## src/rtl/avalon_msg_length_limiter.sv

```systemverilog
// Avalon-ST message length limiter: cuts messages longer than MAX_MSG_BEATS,
// forces EOP on the last kept beat and discards the remainder up to the original EOP.
module avalon_msg_length_limiter #(
  parameter int unsigned DATA_WIDTH_IN_BYTES = 4,
  parameter int unsigned MAX_MSG_BEATS       = 16,
  localparam int unsigned DATA_W  = 8 * DATA_WIDTH_IN_BYTES,
  localparam int unsigned EMPTY_W = (DATA_WIDTH_IN_BYTES > 1) ? $clog2(DATA_WIDTH_IN_BYTES) : 1,
  localparam int unsigned CNT_W   = $clog2(MAX_MSG_BEATS + 1)
) (
  input  logic               clk,
  input  logic               rst,
  // framed input stream
  input  logic [DATA_W-1:0]  framed_msg_data_i,
  input  logic [EMPTY_W-1:0] framed_msg_empty_i,
  input  logic               framed_msg_sop_i,
  input  logic               framed_msg_eop_i,
  input  logic               framed_msg_valid_i,
  output logic               framed_msg_rdy_o,
  // length-limited output stream
  output logic [DATA_W-1:0]  limited_msg_data_o,
  output logic [EMPTY_W-1:0] limited_msg_empty_o,
  output logic               limited_msg_sop_o,
  output logic               limited_msg_eop_o,
  output logic               limited_msg_valid_o,
  input  logic               limited_msg_rdy_i,
  // event pulses
  output logic               truncated_indi_o,
  output logic               dropped_beat_indi_o
);

  typedef enum logic [1:0] {
    BETWEEN_MSG = 2'd0,
    IN_MSG      = 2'd1,
    DISCARD     = 2'd2
  } state_t;

  state_t             state_q, state_d;
  logic [CNT_W-1:0]   cnt_q, cnt_d;
  logic [DATA_W-1:0]  data_q, data_d;
  logic [EMPTY_W-1:0] empty_q, empty_d;
  logic               sop_q, sop_d;
  logic               eop_q, eop_d;
  logic               valid_q, valid_d;
  logic               trunc_q, trunc_d;
  logic               drop_q, drop_d;

  logic               rdy_c;
  logic               acc_c;
  logic               load_c;
  logic               force_eop_c;

  // Discard never stalls upstream; otherwise the single output slot must be free or draining.
  assign rdy_c = (state_q == DISCARD) | ~valid_q | limited_msg_rdy_i;
  assign acc_c = framed_msg_valid_i & rdy_c;

  assign framed_msg_rdy_o    = rdy_c;
  assign limited_msg_data_o  = data_q;
  assign limited_msg_empty_o = empty_q;
  assign limited_msg_sop_o   = sop_q;
  assign limited_msg_eop_o   = eop_q;
  assign limited_msg_valid_o = valid_q;
  assign truncated_indi_o    = trunc_q;
  assign dropped_beat_indi_o = drop_q;

  // State, counter, output slot and indicator registers.
  always_ff @(posedge clk or negedge rst) begin
    if (!rst) begin
      state_q <= BETWEEN_MSG;
      cnt_q   <= '0;
      data_q  <= '0;
      empty_q <= '0;
      sop_q   <= 1'b0;
      eop_q   <= 1'b0;
      valid_q <= 1'b0;
      trunc_q <= 1'b0;
      drop_q  <= 1'b0;
    end else begin
      state_q <= state_d;
      cnt_q   <= cnt_d;
      data_q  <= data_d;
      empty_q <= empty_d;
      sop_q   <= sop_d;
      eop_q   <= eop_d;
      valid_q <= valid_d;
      trunc_q <= trunc_d;
      drop_q  <= drop_d;
    end
  end

  // Next-state and output-slot logic.
  always_comb begin
    state_d     = state_q;
    cnt_d       = cnt_q;
    data_d      = data_q;
    empty_d     = empty_q;
    sop_d       = sop_q;
    eop_d       = eop_q;
    valid_d     = valid_q & ~limited_msg_rdy_i;
    trunc_d     = 1'b0;
    drop_d      = 1'b0;
    load_c      = 1'b0;
    force_eop_c = 1'b0;

    unique case (state_q)
      BETWEEN_MSG: begin
        if (acc_c) begin
          if (!framed_msg_sop_i) begin
            drop_d = 1'b1;
          end else if (framed_msg_eop_i) begin
            load_c = 1'b1;
            cnt_d  = '0;
          end else if (MAX_MSG_BEATS == 1) begin
            load_c      = 1'b1;
            force_eop_c = 1'b1;
            trunc_d     = 1'b1;
            state_d     = DISCARD;
          end else begin
            load_c  = 1'b1;
            cnt_d   = CNT_W'(1);
            state_d = IN_MSG;
          end
        end
      end
      IN_MSG: begin
        if (acc_c) begin
          load_c = 1'b1;
          if (framed_msg_eop_i) begin
            cnt_d   = '0;
            state_d = BETWEEN_MSG;
          end else if (cnt_q == CNT_W'(MAX_MSG_BEATS - 1)) begin
            force_eop_c = 1'b1;
            trunc_d     = 1'b1;
            state_d     = DISCARD;
          end else begin
            cnt_d = cnt_q + CNT_W'(1);
          end
        end
      end
      DISCARD: begin
        if (acc_c) begin
          drop_d = 1'b1;
          if (framed_msg_eop_i) begin
            cnt_d   = '0;
            state_d = BETWEEN_MSG;
          end
        end
      end
      default: begin
        state_d = BETWEEN_MSG;
        cnt_d   = '0;
      end
    endcase

    // A stray sop inside a message is forwarded as plain data.
    if (load_c) begin
      valid_d = 1'b1;
      data_d  = framed_msg_data_i;
      sop_d   = framed_msg_sop_i & (state_q == BETWEEN_MSG);
      eop_d   = framed_msg_eop_i | force_eop_c;
      empty_d = (framed_msg_eop_i && !force_eop_c) ? framed_msg_empty_i : '0;
    end
  end

endmodule

```

## config.mk

```make
export PLATFORM = ihp-sg13g2
export DESIGN_NAME = avalon_msg_length_limiter
export DESIGN_NICKNAME = d
export VERILOG_FILES = /design/src/rtl/avalon_msg_length_limiter.sv
export SDC_FILE = /design/constraint.sdc
export NUM_CORES = 1
export LEC_CHECK = 0
export BUFFER_PORTS_ARGS = -buffer_cell sg13g2_buf_2
export CAP_MARGIN = 30
export CORE_UTILIZATION = 35
export CTS_BUF_LIST = sg13g2_buf_4
export CTS_CLUSTER_DIAMETER = 40
export DETAILED_ROUTE_END_ITERATION = 10
export PLACE_DENSITY = 0.67
export SLEW_MARGIN = 20
export SYNTH_ARGS = -nofsm -noshare
export SYNTH_HDL_FRONTEND = slang
export SYNTH_SLANG_ARGS = --single-unit
export TNS_END_PERCENT = 20
```

## constraint.sdc

```tcl
create_clock -name clk -period 0.95 [get_ports clk]
set_input_delay 0.1425 -clock clk [delete_from_list [all_inputs] [get_ports clk]]
set_output_delay 0.1425 -clock clk [all_outputs]
set_load 0.01 [all_outputs]
```

# Word-level counts from Yosys, hierarchy flattened
# Cells that the tools add are included.
totals:
  reg_bits: 46
  output_inout_bits: 40
  wordCells: 65
op_classes:
  add_sub_neg: 1
  eq_ne: 11
  mux: 31
  n_bitwise: 8
  n_reduce_logical: 5
ops:
  columns: ["op", "n"]
  rows:
  - ["5-bit 2-to-1 mux", 7]
  - ["2-bit 2-to-1 mux", 9]
  - ["5-bit one-hot mux with 3 select lines", 1]
  - ["2-bit != test, second input constant", 6]
  - ["1-bit 2-to-1 mux", 11]
  - ["7-bit AND reduction", 1]
  - ["3-bit != test, second input constant", 2]
  - ["2-bit one-hot mux with 3 select lines", 1]
  - ["6-bit AND reduction", 1]
  - ["5-bit by 1-bit adder with 5-bit output, second input constant", 1]
  - ["5-bit by 4-bit equality test with 1-bit output, second input constant", 1]
  - ["1-bit one-hot mux with 2 select lines", 2]
  - ["1-bit AND", 3]
  - ["1-bit OR", 3]
  - ["2-bit by 1-bit equality test with 1-bit output, second input constant", 1]
  - ["2-bit equality test, second input constant", 1]
  - ["2-bit zero test", 1]
  - ["1-bit NOT", 2]
  - ["1-bit logical AND", 1]
  - ["1-bit zero test", 1]

# Longest topological paths before layout
# Gate-level depths: netlist of run 1.
logic_depth:
  depth_word: 9
  mapped_depth: 7
  depth_no_buf: 5

# Worst setup path after synthesis of run 1
# No wires, ideal clock.
synth_path:
  path_type: "register -> register"
  from: "reg state_q[1]"
  to: "reg cnt_q[3]"
  arrival_ps: 831
  path_slack_ps: 0
  stages_incl_launch_ff: 8
  n_path_buf: 2
  path_cell_list: "dfrbpq_1 -> buf_8 -> nor2b_1 -> a21o_1 -> a22oi_1 -> buf_4 -> a21o_1 -> a21o_1"
synth_between:
  elab_chain_len: 6
  elab_cells_between_ends: 14
  classes_between: "8 x eq/ne; 1 x mux; 3 x bitwise; 2 x reduce/logical"
synth_rtl:
  columns: ["item", "line", "source"]
  rows:
  - ["start: declaration", "37", "state_t state_q, state_d;"]
  - ["start signal: assignment", "78", "state_q <= state_d;"]
  - ["2-bit equality test", "53, 104", null]
  - ["1-bit OR (2 in a row)", "53", "assign rdy_c = (state_q == DISCARD) | ~valid_q | limited_msg_rdy_i;"]
  - ["1-bit AND", "54", "assign acc_c = framed_msg_valid_i & rdy_c;"]
  - ["2-bit != test (no line)", null, null]
  - ["6-bit AND reduction (no line)", null, null]
  - ["end signal: assignment", "79", "cnt_q <= cnt_d;"]
  - ["end: declaration", "38", "logic [CNT_W-1:0] cnt_q, cnt_d;"]
# Several ways; a longest one is shown, not always the timed one.
# A chain may end at the register's enable or synchronous reset.

# Worst setup path in the final report of run 1
layout_path:
  from: "reg valid_q, in the netlist limited_msg_valid_o"
  to: "out framed_msg_rdy_o"
layout_between:
  elab_chain_len: 3
layout_rtl:
  columns: ["item", "line", "source"]
  rows:
  - ["start: declaration", "43", "logic valid_q, valid_d;"]
  - ["start signal: assignment", "84", "valid_q <= valid_d;"]
  - ["1-bit NOT", "53", null]
  - ["1-bit OR (2 in a row)", "53", null]
  - ["end: declaration", "18", "output logic framed_msg_rdy_o,"]
# Every way passes these cells.

==> results of run 1 <==
-- sequential cells by signal, indices dropped and copies added (netlist names) --
register,cells
limited_msg_valid_o,1
state_q,2
limited_msg_eop_o,1
truncated_indi_o,1
cnt_q,5
limited_msg_sop_o,1
limited_msg_data_o,32
dropped_beat_indi_o,1
limited_msg_empty_o,2
-- path summary, 6_finish.rpt --
check / slack, ps / to / cells past startpoint
max: -20 / framed_msg_rdy_o / 5
min: 90 / limited_msg_empty_o[1] / 3
max reg2reg: -10 / state_q[1] / 7
min reg2reg: 290 / limited_msg_sop_o / 2
max in group asynchronous: 530 / limited_msg_data_o[4] / 3
min in group asynchronous: 230 / limited_msg_data_o[13] / 2
-- Yosys cell counts (all sizes together) --
cell type	instances	area (sq um)
nor2b	8	76.2
nand3	3	27.2
nand2b	3	27.2
dfrbpq	46	2250
and2	1	9.07
o21ai	7	63.5
inv	7	38.1
nand4	3	32.7
or2	1	9.07
nand2	8	61.7
a22oi	3	32.5
nand3b	1	12.7
a21oi	8	72.6
mux2	33	599
a21o	5	63.5
nor3	5	52.6
buf	7	127
nor2	3	21.8
-- power by group through the flow --
stage               combinational (W)  clock, W  sequential, W
floorplan                    0.000531         0        0.00352
global placement              0.00123         0        0.00343
detailed placement            0.00124         0        0.00345
CTS                           0.00128  0.000797        0.00341
global route                  0.00140  0.000869        0.00345
finish                        0.00128  0.000766        0.00341
-- cells by family after synthesis --
| group | count (synthesis) | share of synthesized area |
|---|---|---|
| AO/OA/AOI/OAI | 23 | 0.0648 |
| buffers and inverters | 14 | 0.0461 |
| flip-flops | 46 | 0.630 |
| multiplexers | 33 | 0.167 |
| AND/OR/NAND/NOR | 36 | 0.0922 |
-- through the flow --
step / hold slack (ps) / utilization
finish: 87.9 / 0.495
CTS: 77.0 / 0.488
floorplan: 240 / -
global route: 71.6 / 0.495
detailed placement: 283 / 0.467
global placement: 270 / 0.467
-- metal layers --
metal | global-route usage | vias to the layer above | share of wire
Metal1 | - | 835 | -
Metal2 | 0.129 | 666 | 0.54
Metal3 | 0.0880 | 10 | 0.45
Metal4 | 0 | 0 | 0.0081
Metal5 | 0 | - | 0
-- worst max-delay path, cell delays in order (launching register included) --
cell and delay, ps:
dfrbpq_2 190, buf_2 80, nor2b_2 110, buf_2 90
nand2_2 50, buf_2 80
-- final cells by class --
| type | instances | area share |
|---|---|---|
| Clock buffer | 9 | 0.0267 |
| Sequential cell | 46 | 0.461 |
| Inverter | 7 | 0.00778 |
| Clock inverter | 2 | 0.00222 |
| Timing Repair Buffer | 129 | 0.257 |
| Multi-Input combinational cell | 92 | 0.246 |
-- what timing repair did --
action,4_1_cts,5_1_grt
resized for setup,5,13
setup buffers,5,3
setup endpoints to repair,24,46
pin swaps,4,4
==> report_table.html, run 1 <==
<table>
<tr><th>Metric</th><th>Value</th></tr>
<tr><th colspan="2">Outcome</th></tr>
<tr><td>Result of the run</td><td>complete, but fails checks</td></tr>
<tr><td>Violated checks</td><td>negative setup slack</td></tr>
<tr><th colspan="2">Final layout</th></tr>
<tr><td>Share of layout cells above drive strength 1</td><td>0.411</td></tr>
<tr><td>Fill cells</td><td>576</td></tr>
<tr><td>Synthesis-to-layout area growth</td><td>36.8%</td></tr>
<tr><td>Number of antenna diodes</td><td>0</td></tr>
<tr><td># nets final</td><td>325</td></tr>
<tr><td>Most common cell after layout, fill and taps aside</td><td>buf_2</td></tr>
<tr><td>Area of all placed cells without fillers</td><td>4900 sq um</td></tr>
<tr><td>Area taken by multi-input logic gates</td><td>around 1200 sq um</td></tr>
<tr><td>Final cell count without fillers</td><td>285</td></tr>
<tr><td>Leading cell types in the layout, fill and taps excluded</td><td>buf_2 (86), dfrbpq_1 (44), buf_1 (35)</td></tr>
<tr><td>Register area</td><td>2260 sq um</td></tr>
<tr><th colspan="2">Synthesis</th></tr>
<tr><td>Mean instance size in the synthesized netlist</td><td>23.6 sq um</td></tr>
<tr><td>Part of the Yosys area used for sequential elements</td><td>0.630</td></tr>
<tr><td>Syn Nets</td><td>192</td></tr>
<tr><td>Cell variety after synth</td><td>23</td></tr>
<tr><td>Number of synthesized register bits</td><td>46</td></tr>
<tr><td>Mapped Area</td><td>between 3000 and 4000 sq um</td></tr>
<tr><td>Cell count after synthesis</td><td>152</td></tr>
<tr><td>Warning count from the yosys run</td><td>1</td></tr>
<tr><th colspan="2">Timing</th></tr>
<tr><td>Hold Vio Cnt, Final</td><td>0</td></tr>
<tr><td>Worst max-slew margin expressed relative to the limit</td><td>0.941</td></tr>
<tr><td>Max-fanout violation count</td><td>0</td></tr>
<tr><td>Final critical path time including I/O delays and setup</td><td>just under 1000 ps</td></tr>
<tr><td>Sum Neg Setup Slack</td><td>-37.9 ps</td></tr>
<tr><td>RSZ-0062 raised after global routing</td><td>yes</td></tr>
<tr><td>Max Fclk</td><td>1.03 GHz</td></tr>
<tr><td>Layout Skew</td><td>4.42 ps</td></tr>
<tr><td>Worst path setup slack after routing</td><td>-24.9 ps</td></tr>
<tr><td>Final setup vio count</td><td>3</td></tr>
<tr><td>Transition time at the pin with the least slew margin</td><td>149 ps</td></tr>
<tr><td>Portion of the clock cycle consumed by the worst path in the final layout</td><td>1.03</td></tr>
<tr><td>Number of max-slew violations in the final report</td><td>0</td></tr>
<tr><th colspan="2">Pwr</th></tr>
<tr><td>Static Leak</td><td>346 nW</td></tr>
<tr><td>Share of power burned in the clock network</td><td>0.140</td></tr>
<tr><td>Design internal power</td><td>0.00435 W</td></tr>
<tr><td>Share of power burned in combinational logic</td><td>0.235</td></tr>
<tr><td>Sequential share of power</td><td>0.625</td></tr>
<tr><td>Peak ir drop on the vdd network</td><td>0.0126 V</td></tr>
<tr><td>Switching Fraction</td><td>0.203</td></tr>
<tr><td>Total power</td><td>~0.0055 W</td></tr>
<tr><td>Power density of the placed cells</td><td>1110 nW/um^2</td></tr>
<tr><td>Switching Power</td><td>around 0.0011 W</td></tr>
<tr><th colspan="2">Route</th></tr>
<tr><td>Length of the first detailed-routing pass in iterations</td><td>4</td></tr>
<tr><td>Violation count after the first detailed-route iteration</td><td>80</td></tr>
<tr><td>Routed length on Metal4</td><td>57 microns</td></tr>
<tr><td>Post-DRT Antenna Nets</td><td>0</td></tr>
<tr><td>Metal3 wirelength from detailed routing</td><td>3190 microns</td></tr>
<tr><td>Routed Metal2 length</td><td>3830 microns</td></tr>
<tr><td>Routed length per instance</td><td>24.8 microns</td></tr>
<tr><td>Via total after detailed routing</td><td>1511</td></tr>
<tr><td>Aggregate routed wire length</td><td>7070 microns</td></tr>
<tr><td>DRC violations left</td><td>0</td></tr>
<tr><td>Number of vias per cell</td><td>between 5 and 6</td></tr>
<tr><th colspan="2">Place</th></tr>
<tr><td>Placed inst area</td><td>4620 sq um</td></tr>
<tr><td>HPWL reported at the end of detailed placement</td><td>roughly 5600 microns</td></tr>
<tr><td>Placed cell count</td><td>around 270</td></tr>
<tr><td>PortBufs</td><td>79</td></tr>
<tr><td>Routability-driven placement congestion ratio</td><td>0.506</td></tr>
<tr><td>Worst setup slack after placement</td><td>-52.9 ps</td></tr>
<tr><th colspan="2">Critical path</th></tr>
<tr><td>Startpoint kind of the worst setup timing path</td><td>flip-flop</td></tr>
<tr><td>First element of the critical path</td><td>limited_msg_valid_o</td></tr>
<tr><td>Reg2reg start</td><td>limited_msg_valid_o</td></tr>
<tr><td>Critical path class</td><td>reg2out</td></tr>
<tr><td>Endpoint class of the critical path</td><td>output pin</td></tr>
<tr><td>Required time at the worst-slack endpoint</td><td>810 ps</td></tr>
<tr><td>Signal arrival time at the worst endpoint</td><td>830 ps</td></tr>
<tr><td>Largest fanout on the critical path</td><td>2</td></tr>
<tr><th colspan="2">Clock tree</th></tr>
<tr><td>CTS Buf Count</td><td>9</td></tr>
<tr><td>H-tree depth</td><td>3</td></tr>
<tr><td>Buffer levels on the longest clock path</td><td>2</td></tr>
<tr><td>Clock latency reported for the late side of the worst-skew pair</td><td>230 ps</td></tr>
<tr><td>Hold-fix buffers, CTS</td><td>0</td></tr>
<tr><td>Clock tree from TritonCTS</td><td>done</td></tr>
<tr><td>Number of clock sinks seen by CTS</td><td>46</td></tr>
<tr><td>CTS clk-pin slew, worst paths</td><td>~50 ps</td></tr>
<tr><td>Clk root buf</td><td>buf_4</td></tr>
<tr><th colspan="2">Floorplanning</th></tr>
<tr><td>Die H</td><td>136 microns</td></tr>
<tr><td>Placement row count</td><td>26</td></tr>
<tr><td>Floorplan die width</td><td>136 microns</td></tr>
<tr><td>Area of the core</td><td>just under 10000 sq um</td></tr>
<tr><td>Total Die Area</td><td>18500 sq um</td></tr>
<tr><td>Effective utilization at floorplan</td><td>0.361</td></tr>
<tr><td>Well-tap cell count</td><td>0</td></tr>
<tr><td>Boundary Pins</td><td>80</td></tr>
<tr><th colspan="2">Hold path</th></tr>
<tr><td>HP Class</td><td>in2reg</td></tr>
<tr><td>Startpoint of the tightest hold check path</td><td>framed_msg_empty_i[1]</td></tr>
<tr><th colspan="2">Global routing</th></tr>
<tr><td>GRT Overall Usage</td><td>0.0532</td></tr>
<tr><td>Grt total ovfl</td><td>0</td></tr>
<tr><td>Via count of the first global-routing pass</td><td>1714</td></tr>
<tr><td>Number of antenna violations at the first check in global routing</td><td>0</td></tr>
<tr><td>Maximum number of pins on one net before global-route repair</td><td>9</td></tr>
<tr><td>Global-route wire length before repair</td><td>between 10000 and 15000 microns</td></tr>
<tr><th colspan="2">Job</th></tr>
<tr><td>Max_cap viols</td><td>0</td></tr>
</table>
No activity file was read; power rests on OpenSTA's default activity.
==> run 2: changes to the inputs <==
Settings changed: SETUP_SLACK_MARGIN set to 0.2.
==> report_table.html, run 2 (synthesized netlist as in run 1, its figures left out) <==
<table>
<tr><th>Metric</th><th>Value</th></tr>
<tr><th colspan="2">Outcome</th></tr>
<tr><td>Result of the run</td><td>complete, but fails checks</td></tr>
<tr><td>Violated checks</td><td>negative setup slack</td></tr>
<tr><th colspan="2">Critical path</th></tr>
<tr><td>Worst reg-to-reg setup slack</td><td>-40 ps (-30 ps)</td></tr>
<tr><td>Largest fanout on the critical path</td><td>2 (unchanged)</td></tr>
<tr><td>Reg2reg start</td><td>limited_msg_valid_o</td></tr>
<tr><td>Startpoint kind of the worst setup timing path</td><td>flip-flop</td></tr>
<tr><td>End of the worst register-to-register path</td><td>cnt_q[3]</td></tr>
<tr><td>Critical path class</td><td>reg2out</td></tr>
<tr><td>First element of the critical path</td><td>limited_msg_valid_o</td></tr>
<tr><td>Required time at the worst-slack endpoint</td><td>810 ps (about the same)</td></tr>
<tr><td>Chain of cells forming the critical path</td><td>buf_8, nor2b_2, buf_2, nand2_2, buf_1, buf_2</td></tr>
<tr><td>Signal arrival time at the worst endpoint</td><td>860 ps (+30 ps)</td></tr>
<tr><td>Worst R2R Path Depth</td><td>7 (unchanged)</td></tr>
<tr><td>Most numerous cell on the critical path</td><td>buf_2</td></tr>
<tr><td>Stage delay of the slowest cell on the critical path</td><td>200 ps (about the same)</td></tr>
<tr><td>Endpoint class of the critical path</td><td>output pin</td></tr>
<tr><td>Cell at the slowest stage of the critical path</td><td>dfrbpq_2</td></tr>
<tr><td>Crit path to</td><td>framed_msg_rdy_o</td></tr>
<tr><th colspan="2">Final layout</th></tr>
<tr><td># nets final</td><td>324 (-0.31%)</td></tr>
<tr><td>Most common cell after layout, fill and taps aside</td><td>buf_2</td></tr>
<tr><td>Share of layout cells above drive strength 1</td><td>0.446 (+0.0358)</td></tr>
<tr><td>Leading cell types in the layout, fill and taps excluded</td><td>buf_2 (87), dfrbpq_1 (41), mux2_1 (33)</td></tr>
<tr><td>Synthesis-to-layout area growth</td><td>41.1%</td></tr>
<tr><td>Number of flip-flops under the largest register name</td><td>32 (unchanged)</td></tr>
<tr><td>Final cell count without fillers</td><td>289 (+1.4%)</td></tr>
<tr><td>Number of antenna diodes</td><td>0 (unchanged)</td></tr>
<tr><th colspan="2">Pwr</th></tr>
<tr><td>Static Leak</td><td>341 nW (-1.5%)</td></tr>
<tr><td>Share of power burned in the clock network</td><td>0.148 (+0.008)</td></tr>
<tr><td>Share of power burned in combinational logic</td><td>0.239 (+0.004)</td></tr>
<tr><td>Switching Fraction</td><td>0.209 (+0.00672)</td></tr>
<tr><td>Design internal power</td><td>0.00442 W (+1.6%)</td></tr>
<tr><td>Sequential share of power</td><td>0.613 (-0.012)</td></tr>
<tr><td>Switching Power</td><td>0.00117 W (+5.8%)</td></tr>
<tr><td>Power density of the placed cells</td><td>1110 nW/um^2 (-0.66%)</td></tr>
<tr><td>Peak ir drop on the vdd network</td><td>0.00537 V (-57%)</td></tr>
<tr><th colspan="2">Timing</th></tr>
<tr><td>Portion of the clock cycle consumed by the worst path in the final layout</td><td>1.06 (+0.0340)</td></tr>
<tr><td>Hold Vio Cnt, Final</td><td>0 (unchanged)</td></tr>
<tr><td>Final critical path time including I/O delays and setup</td><td>1010 ps (+32.3 ps)</td></tr>
<tr><td>Layout Skew</td><td>5.95 ps (+1.54 ps)</td></tr>
<tr><td>Worst max-slew margin expressed relative to the limit</td><td>0.912 (-0.0289)</td></tr>
<tr><td>Number of max-slew violations in the final report</td><td>0 (unchanged)</td></tr>
<tr><td>Transition time at the pin with the least slew margin</td><td>221 ps (+72.6 ps)</td></tr>
<tr><td>Max Fclk</td><td>0.993 GHz (-3.2%)</td></tr>
<tr><td>Max-fanout violation count</td><td>0 (unchanged)</td></tr>
<tr><td>RSZ-0062 raised after global routing</td><td>yes</td></tr>
<tr><td>Worst path setup slack after routing</td><td>-57.2 ps (-32.3 ps)</td></tr>
<tr><td>Hold slack final</td><td>79.1 ps (-8.75 ps)</td></tr>
<tr><td>Final setup vio count</td><td>4 (+1)</td></tr>
<tr><th colspan="2">Job</th></tr>
<tr><td>Max_cap viols</td><td>0 (unchanged)</td></tr>
<tr><th colspan="2">Route</th></tr>
<tr><td>Routed length per instance</td><td>25.1 microns (+1.3%)</td></tr>
<tr><td>Number of vias per cell</td><td>5.46 (+3.1%)</td></tr>
<tr><td>Via total after detailed routing</td><td>1579 (+4.5%)</td></tr>
<tr><td>Aggregate routed wire length</td><td>7260 microns (+2.7%)</td></tr>
<tr><td>Post-DRT Antenna Nets</td><td>0 (unchanged)</td></tr>
<tr><td>Length of the first detailed-routing pass in iterations</td><td>4 (unchanged)</td></tr>
<tr><td>Violation count after the first detailed-route iteration</td><td>41 (-49%)</td></tr>
<tr><td>DRC violations left</td><td>0 (unchanged)</td></tr>
<tr><th colspan="2">Floorplanning</th></tr>
<tr><td>Placement row count</td><td>26 (unchanged)</td></tr>
<tr><td>Die H</td><td>136 microns (unchanged)</td></tr>
<tr><td>Boundary Pins</td><td>80 (unchanged)</td></tr>
<tr><td>Total Die Area</td><td>18500 sq um (unchanged)</td></tr>
<tr><td>Effective utilization at floorplan</td><td>0.361 (unchanged)</td></tr>
<tr><td>Floorplan die width</td><td>136 microns (unchanged)</td></tr>
<tr><td>Area of the core</td><td>9910 sq um (unchanged)</td></tr>
<tr><td>Well-tap cell count</td><td>0 (unchanged)</td></tr>
<tr><th colspan="2">Global routing</th></tr>
<tr><td>GRT Overall Usage</td><td>0.0547 (+0.00150)</td></tr>
<tr><td>Grt total ovfl</td><td>0 (unchanged)</td></tr>
<tr><td>Number of antenna violations at the first check in global routing</td><td>0 (unchanged)</td></tr>
<tr><td>Global-route wire length before repair</td><td>11100 microns (+3.8%)</td></tr>
<tr><td>Layer with the highest usage</td><td>Metal2</td></tr>
<tr><td>Metal4 usage</td><td>0 (unchanged)</td></tr>
<tr><td>Metal3 layer usage reported by global route</td><td>0.0904 (+0.00235)</td></tr>
<tr><td>Maximum number of pins on one net before global-route repair</td><td>9 (unchanged)</td></tr>
<tr><td>Global Route Metal2 Usage</td><td>0.133 (+0.00382)</td></tr>
<tr><td>Via count of the first global-routing pass</td><td>1758 (+2.6%)</td></tr>
<tr><th colspan="2">Place</th></tr>
<tr><td>Placed cell count</td><td>264 (-1.1%)</td></tr>
<tr><td>Worst setup slack after placement</td><td>-72.1 ps (-19.2 ps)</td></tr>
<tr><td>HPWL reported at the end of detailed placement</td><td>5640 microns (about the same)</td></tr>
<tr><td>Routability-driven placement congestion ratio</td><td>0.497 (-1.9%)</td></tr>
<tr><td>PortBufs</td><td>79 (unchanged)</td></tr>
<tr><th colspan="2">Clock tree</th></tr>
<tr><td>Clock latency reported for the late side of the worst-skew pair</td><td>230 ps (about the same)</td></tr>
<tr><td>CTS clk-pin slew, worst paths</td><td>50 ps (about the same)</td></tr>
<tr><td>Clk root buf</td><td>buf_4</td></tr>
<tr><td>Number of clock sinks seen by CTS</td><td>46 (unchanged)</td></tr>
<tr><td>Clock tree from TritonCTS</td><td>done</td></tr>
<tr><td>H-tree depth</td><td>3 (unchanged)</td></tr>
<tr><td>Buffer levels on the longest clock path</td><td>2 (unchanged)</td></tr>
<tr><td>CTS Buf Count</td><td>9 (unchanged)</td></tr>
<tr><th colspan="2">Hold path</th></tr>
<tr><td>Worst hold path cell count</td><td>3 (unchanged)</td></tr>
<tr><td>HP Class</td><td>in2reg</td></tr>
</table>
[run 2: changes by cell type in the layout (fill, tap and decap cells not counted), moves of 3 or more]
cell | previous run | this run
dfrbpq_2 | 2 | 5
inv_1 | 9 | 14
dfrbpq_1 | 44 | 41
buf_16 | 2 | 5
buf_1 | 35 | 31
[run 2: layout make-up]
cell class	count	area [sq um]
sequential	46	2260
timing repair buffer	128	1350
fill	555	4860
clock buffer	9	131
multi-input combinational	92	1230
inverter	7	38.1
clock inverter	7	38.1
[run 2: power by group through the flow]
| stage | Sequential (W) | Clock, W | Combinational [W] |
|---|---|---|---|
| CTS | 0.00343 | 0.000847 | 0.00133 |
| detailed placement | 0.00345 | 0 | 0.00122 |
| global placement | 0.00344 | 0 | 0.00121 |
| finish | 0.00343 | 0.000825 | 0.00134 |
| floorplan | 0.00352 | 0 | 0.000551 |
| global route | 0.00347 | 0.000925 | 0.00145 |
[run 2: timing repair]
action	4_1_cts	5_1_grt
resized for setup	20	12
setup endpoints to repair	48	48
pin swaps	10	6
hold endpoints to repair	0	0
setup buffers	8	1
hold buffers	0	0
[run 2: how the worst min path moves through the flow]
stage	start	slack, ps	to
CTS	framed_msg_empty_i[1]	70	limited_msg_empty_o[1]
global route	framed_msg_data_i[6]	70	limited_msg_data_o[6]
detailed placement	cnt_q[4]	280	cnt_q[4]
floorplan	rst	240	cnt_q[0]
finish	framed_msg_empty_i[1]	80	limited_msg_empty_o[1]
global placement	limited_msg_sop_o	280	limited_msg_sop_o
[run 2: metrics by stage]
stage / area [sq um] / TNS (ps) / util / power (W)
after floorplan: 3620 / 0 / - / 0.00407
after global placement: 4600 / -86.3 / 0.464 / 0.00465
after detailed placement: 4600 / -350 / 0.464 / 0.00467
after CTS: 5000 / -123 / 0.505 / 0.00561
after global routing: 5050 / -2080 / 0.510 / 0.00585
final: 5050 / -142 / 0.510 / 0.00559
[run 2: worst max-delay path: cells and delay by family, from the launching register on]
kind | cells | cell delay [ps]
buffers and inverters | 4 | 290
flip-flops | 1 | 200
AND/OR/NAND/NOR | 2 | 140
[run 2: layer usage]
metal / share of wire / wire length, microns
Metal4: 0.012 / 84
Metal2: 0.53 / 3820
Metal5: 0.0030 / 22
Metal3: 0.46 / 3340
==> run 3: changes to the inputs <==
Settings changed: SETUP_SLACK_MARGIN 0.2 to unset, SKIP_LAST_GASP set to 1.
==> report_table.html, run 3 (synthesized netlist as in run 1, its figures left out) <==
<table>
<tr><th>Metric</th><th>Value</th></tr>
<tr><th colspan="2">Final layout</th></tr>
<tr><td>Share of layout cells above drive strength 1</td><td>0.396 (-0.0499)</td></tr>
<tr><td>Synthesis-to-layout area growth</td><td>36.3%</td></tr>
<tr><td>Number of flip-flops under the largest register name</td><td>32 (unchanged)</td></tr>
<tr><td>Register area</td><td>2260 sq um (-0.24%)</td></tr>
<tr><td>Number of antenna diodes</td><td>0 (unchanged)</td></tr>
<tr><td># nets final</td><td>325 (+0.31%)</td></tr>
<tr><td>Area taken by multi-input logic gates</td><td>1190 sq um (-3.5%)</td></tr>
<tr><td>Leading cell types in the layout, fill and taps excluded</td><td>buf_2 (85), dfrbpq_1 (44), buf_1 (36)</td></tr>
<tr><td>Fill cells</td><td>578 (+4.1%)</td></tr>
<tr><td>Most common cell after layout, fill and taps aside</td><td>buf_2</td></tr>
<tr><td>Utilization of the core after routing</td><td>0.493 (-0.0172)</td></tr>
<tr><th colspan="2">Hold path</th></tr>
<tr><td>HP Class</td><td>in2reg</td></tr>
<tr><td>Startpoint of the tightest hold check path</td><td>framed_msg_empty_i[1]</td></tr>
<tr><td>Worst hold path cell count</td><td>3 (unchanged)</td></tr>
<tr><th colspan="2">Critical path</th></tr>
<tr><td>Stage delay of the slowest cell on the critical path</td><td>190 ps (about the same)</td></tr>
<tr><td>Worst R2R Path Depth</td><td>7 (unchanged)</td></tr>
<tr><td>Crit-path leading delay family</td><td>buffers and inverters</td></tr>
<tr><td>Chain of cells forming the critical path</td><td>buf_2, nor2b_2, buf_2, nand2_2, buf_2</td></tr>
<tr><td>Most numerous cell on the critical path</td><td>buf_2</td></tr>
<tr><td>Critical path class</td><td>reg2out</td></tr>
<tr><td>Largest fanout on the critical path</td><td>2 (unchanged)</td></tr>
<tr><td>First element of the critical path</td><td>limited_msg_valid_o</td></tr>
<tr><td>Startpoint kind of the worst setup timing path</td><td>flip-flop</td></tr>
<tr><td>Number of stages on the worst setup path</td><td>5 (-1)</td></tr>
<tr><td>Endpoint class of the critical path</td><td>output pin</td></tr>
<tr><td>Signal arrival time at the worst endpoint</td><td>830 ps (-30 ps)</td></tr>
<tr><td>Required time at the worst-slack endpoint</td><td>810 ps (about the same)</td></tr>
<tr><td>Reg2reg start</td><td>limited_msg_valid_o</td></tr>
<tr><td>WP buf/inv</td><td>3 (-1)</td></tr>
<tr><td>Cell at the slowest stage of the critical path</td><td>dfrbpq_2</td></tr>
<tr><th colspan="2">Floorplanning</th></tr>
<tr><td>Effective utilization at floorplan</td><td>0.361 (unchanged)</td></tr>
<tr><td>Total Die Area</td><td>18500 sq um (unchanged)</td></tr>
<tr><td>Boundary Pins</td><td>80 (unchanged)</td></tr>
<tr><td>Floorplan die width</td><td>136 microns (unchanged)</td></tr>
<tr><td>Well-tap cell count</td><td>0 (unchanged)</td></tr>
<tr><td>Placement row count</td><td>26 (unchanged)</td></tr>
<tr><td>Die H</td><td>136 microns (unchanged)</td></tr>
<tr><td>Area of the core</td><td>9910 sq um (unchanged)</td></tr>
<tr><th colspan="2">Clock tree</th></tr>
<tr><td>Clock tree from TritonCTS</td><td>done</td></tr>
<tr><td>H-tree depth</td><td>3 (unchanged)</td></tr>
<tr><td>Clock latency reported for the late side of the worst-skew pair</td><td>230 ps (about the same)</td></tr>
<tr><td>Number of clock sinks seen by CTS</td><td>46 (unchanged)</td></tr>
<tr><td>Clk root buf</td><td>buf_4</td></tr>
<tr><td>CTS clk-pin slew, worst paths</td><td>50 ps (about the same)</td></tr>
<tr><td>Hold-fix buffers, CTS</td><td>0 (unchanged)</td></tr>
<tr><td>CTS Buf Count</td><td>9 (unchanged)</td></tr>
<tr><td>Buffer levels on the longest clock path</td><td>2 (unchanged)</td></tr>
<tr><th colspan="2">Timing</th></tr>
<tr><td>Max-fanout violation count</td><td>0 (unchanged)</td></tr>
<tr><td>RSZ-0062 raised after global routing</td><td>yes</td></tr>
<tr><td>Hold Vio Cnt, Final</td><td>0 (unchanged)</td></tr>
<tr><td>Transition time at the pin with the least slew margin</td><td>150 ps (-71.7 ps)</td></tr>
<tr><td>Portion of the clock cycle consumed by the worst path in the final layout</td><td>1.03 (-0.0327)</td></tr>
<tr><td>Worst max-slew margin expressed relative to the limit</td><td>0.940 (+0.0286)</td></tr>
<tr><td>Final critical path time including I/O delays and setup</td><td>976 ps (-31.1 ps)</td></tr>
<tr><td>Number of max-slew violations in the final report</td><td>0 (unchanged)</td></tr>
<tr><td>Max Fclk</td><td>1.02 GHz (+3.2%)</td></tr>
<tr><td>Final setup vio count</td><td>3 (-1)</td></tr>
<tr><td>Layout Skew</td><td>5.58 ps (-0.372 ps)</td></tr>
<tr><td>Worst path setup slack after routing</td><td>-26.1 ps (+31.1 ps)</td></tr>
<tr><th colspan="2">Route</th></tr>
<tr><td>Post-DRT Antenna Nets</td><td>0 (unchanged)</td></tr>
<tr><td>Via total after detailed routing</td><td>1507 (-4.6%)</td></tr>
<tr><td>Number of vias per cell</td><td>5.29 (-3.2%)</td></tr>
<tr><td>Aggregate routed wire length</td><td>7080 microns (-2.5%)</td></tr>
<tr><td>Violation count after the first detailed-route iteration</td><td>82 (+100%)</td></tr>
<tr><td>Routed length per instance</td><td>24.9 microns (-1.1%)</td></tr>
<tr><td>Length of the first detailed-routing pass in iterations</td><td>4 (unchanged)</td></tr>
<tr><td>DRC violations left</td><td>0 (unchanged)</td></tr>
<tr><th colspan="2">Place</th></tr>
<tr><td>Worst setup slack after placement</td><td>-52.9 ps (+19.2 ps)</td></tr>
<tr><td>PortBufs</td><td>79 (unchanged)</td></tr>
<tr><td>HPWL reported at the end of detailed placement</td><td>5640 microns (about the same)</td></tr>
<tr><td>Routability-driven placement congestion ratio</td><td>0.506 (+2.0%)</td></tr>
<tr><th colspan="2">Outcome</th></tr>
<tr><td>Violated checks</td><td>negative setup slack</td></tr>
<tr><td>Result of the run</td><td>complete, but fails checks</td></tr>
<tr><th colspan="2">Job</th></tr>
<tr><td>Max_cap viols</td><td>0 (unchanged)</td></tr>
<tr><th colspan="2">Global routing</th></tr>
<tr><td>Layer with the highest usage</td><td>Metal2</td></tr>
<tr><td>Grt total ovfl</td><td>0 (unchanged)</td></tr>
<tr><td>Metal4 usage</td><td>0 (unchanged)</td></tr>
<tr><td>Metal3 layer usage reported by global route</td><td>0.0880 (-0.00235)</td></tr>
<tr><td>Global Route Metal2 Usage</td><td>0.129 (-0.00382)</td></tr>
<tr><td>Global-route wire length before repair</td><td>10700 microns (-3.6%)</td></tr>
<tr><td>Via count of the first global-routing pass</td><td>1713 (-2.6%)</td></tr>
<tr><td>Maximum number of pins on one net before global-route repair</td><td>9 (unchanged)</td></tr>
<tr><td>GRT Overall Usage</td><td>0.0532 (-0.00150)</td></tr>
<tr><td>Number of antenna violations at the first check in global routing</td><td>0 (unchanged)</td></tr>
<tr><th colspan="2">Pwr</th></tr>
<tr><td>Switching Power</td><td>0.00110 W (-5.7%)</td></tr>
<tr><td>Total power</td><td>0.00545 W (-2.5%)</td></tr>
<tr><td>Share of power burned in the clock network</td><td>0.141 (-0.007)</td></tr>
<tr><td>Share of power burned in combinational logic</td><td>0.234 (-0.005)</td></tr>
<tr><td>Static Leak</td><td>347 nW (+1.8%)</td></tr>
<tr><td>Switching Fraction</td><td>0.203 (-0.00693)</td></tr>
<tr><td>Design internal power</td><td>0.00435 W (-1.7%)</td></tr>
<tr><td>Sequential share of power</td><td>0.626 (+0.013)</td></tr>
<tr><td>Peak ir drop on the vdd network</td><td>0.0126 V (+130%)</td></tr>
<tr><td>Power density of the placed cells</td><td>1120 nW/um^2 (+0.90%)</td></tr>
</table>
==> run 3: cell types whose count changed in the layout (fill, tap and decap cells not counted), moves of 2 or more <==
cell      delta
a21oi_1      +4
a21oi_2      -4
buf_1        +5
buf_16       -3
buf_2        -2
dfrbpq_1     +3
dfrbpq_2     -3
inv_1        -5
nand2b_1     +2
nand2b_2     -2
==> run 3: power by group through the flow <==
stage	logic, W	clock network, W	registers (W)
CTS	0.00128	0.000797	0.00341
detailed placement	0.00124	0	0.00345
finish	0.00127	0.000767	0.00341
global placement	0.00123	0	0.00343
floorplan	0.000531	0	0.00352
global route	0.00139	0.000869	0.00345
==> run 3: repair_timing <==
item | in CTS | in global routing
resized for setup | 5 | 9
pin swaps | 2 | 4
setup buffers | 5 | 3
setup endpoints to repair | 24 | 46
==> run 3: path summary, 6_finish.rpt <==
path                                          endpoint  slack, ps
worst max-delay path                  framed_msg_rdy_o        -30
worst min-delay path            limited_msg_empty_o[1]         90
worst max register to register              state_q[1]        -10
worst min register to register       limited_msg_sop_o        290
max in group asynchronous        limited_msg_data_o[4]        530
min in group asynchronous       limited_msg_data_o[13]        230
==> run 3: layout make-up <==
| cell class | instances | share of cell area |
|---|---|---|
| Sequential cell | 46 | 0.462 |
| Inverter | 7 | 0.00781 |
| Multi-Input combinational cell | 92 | 0.243 |
| Clock buffer | 9 | 0.0268 |
| Timing Repair Buffer | 129 | 0.257 |
| Clock inverter | 2 | 0.00223 |
==> run 3: per-stage QoR <==
stage | TNS, ps | instances | cell area, sq um | hold slack, ps
after floorplan | 0 | 152 | 3580 | 240
after global placement | -1000 | 267 | 4620 | 270
after detailed placement | -1440 | 267 | 4620 | 283
after CTS | -199 | 283 | 4830 | 77.0
after global routing | -2040 | 285 | 4880 | 71.6
final | -43.7 | 285 | 4880 | 86.3
==> run 3: worst min-delay path, delay by kind of cell <==
family / cells / cell delay (ps)
buffers and inverters: 1 / 60
and+or+nand+nor: 1 / 40
AOI/OAI and AO/OA: 1 / 40
==> run 3: per-layer routing <==
metal   up-vias  wire (microns)
Metal1      835               -
Metal2      660            3830
Metal3       12            3190
Metal4        0              55
Metal5        -               0
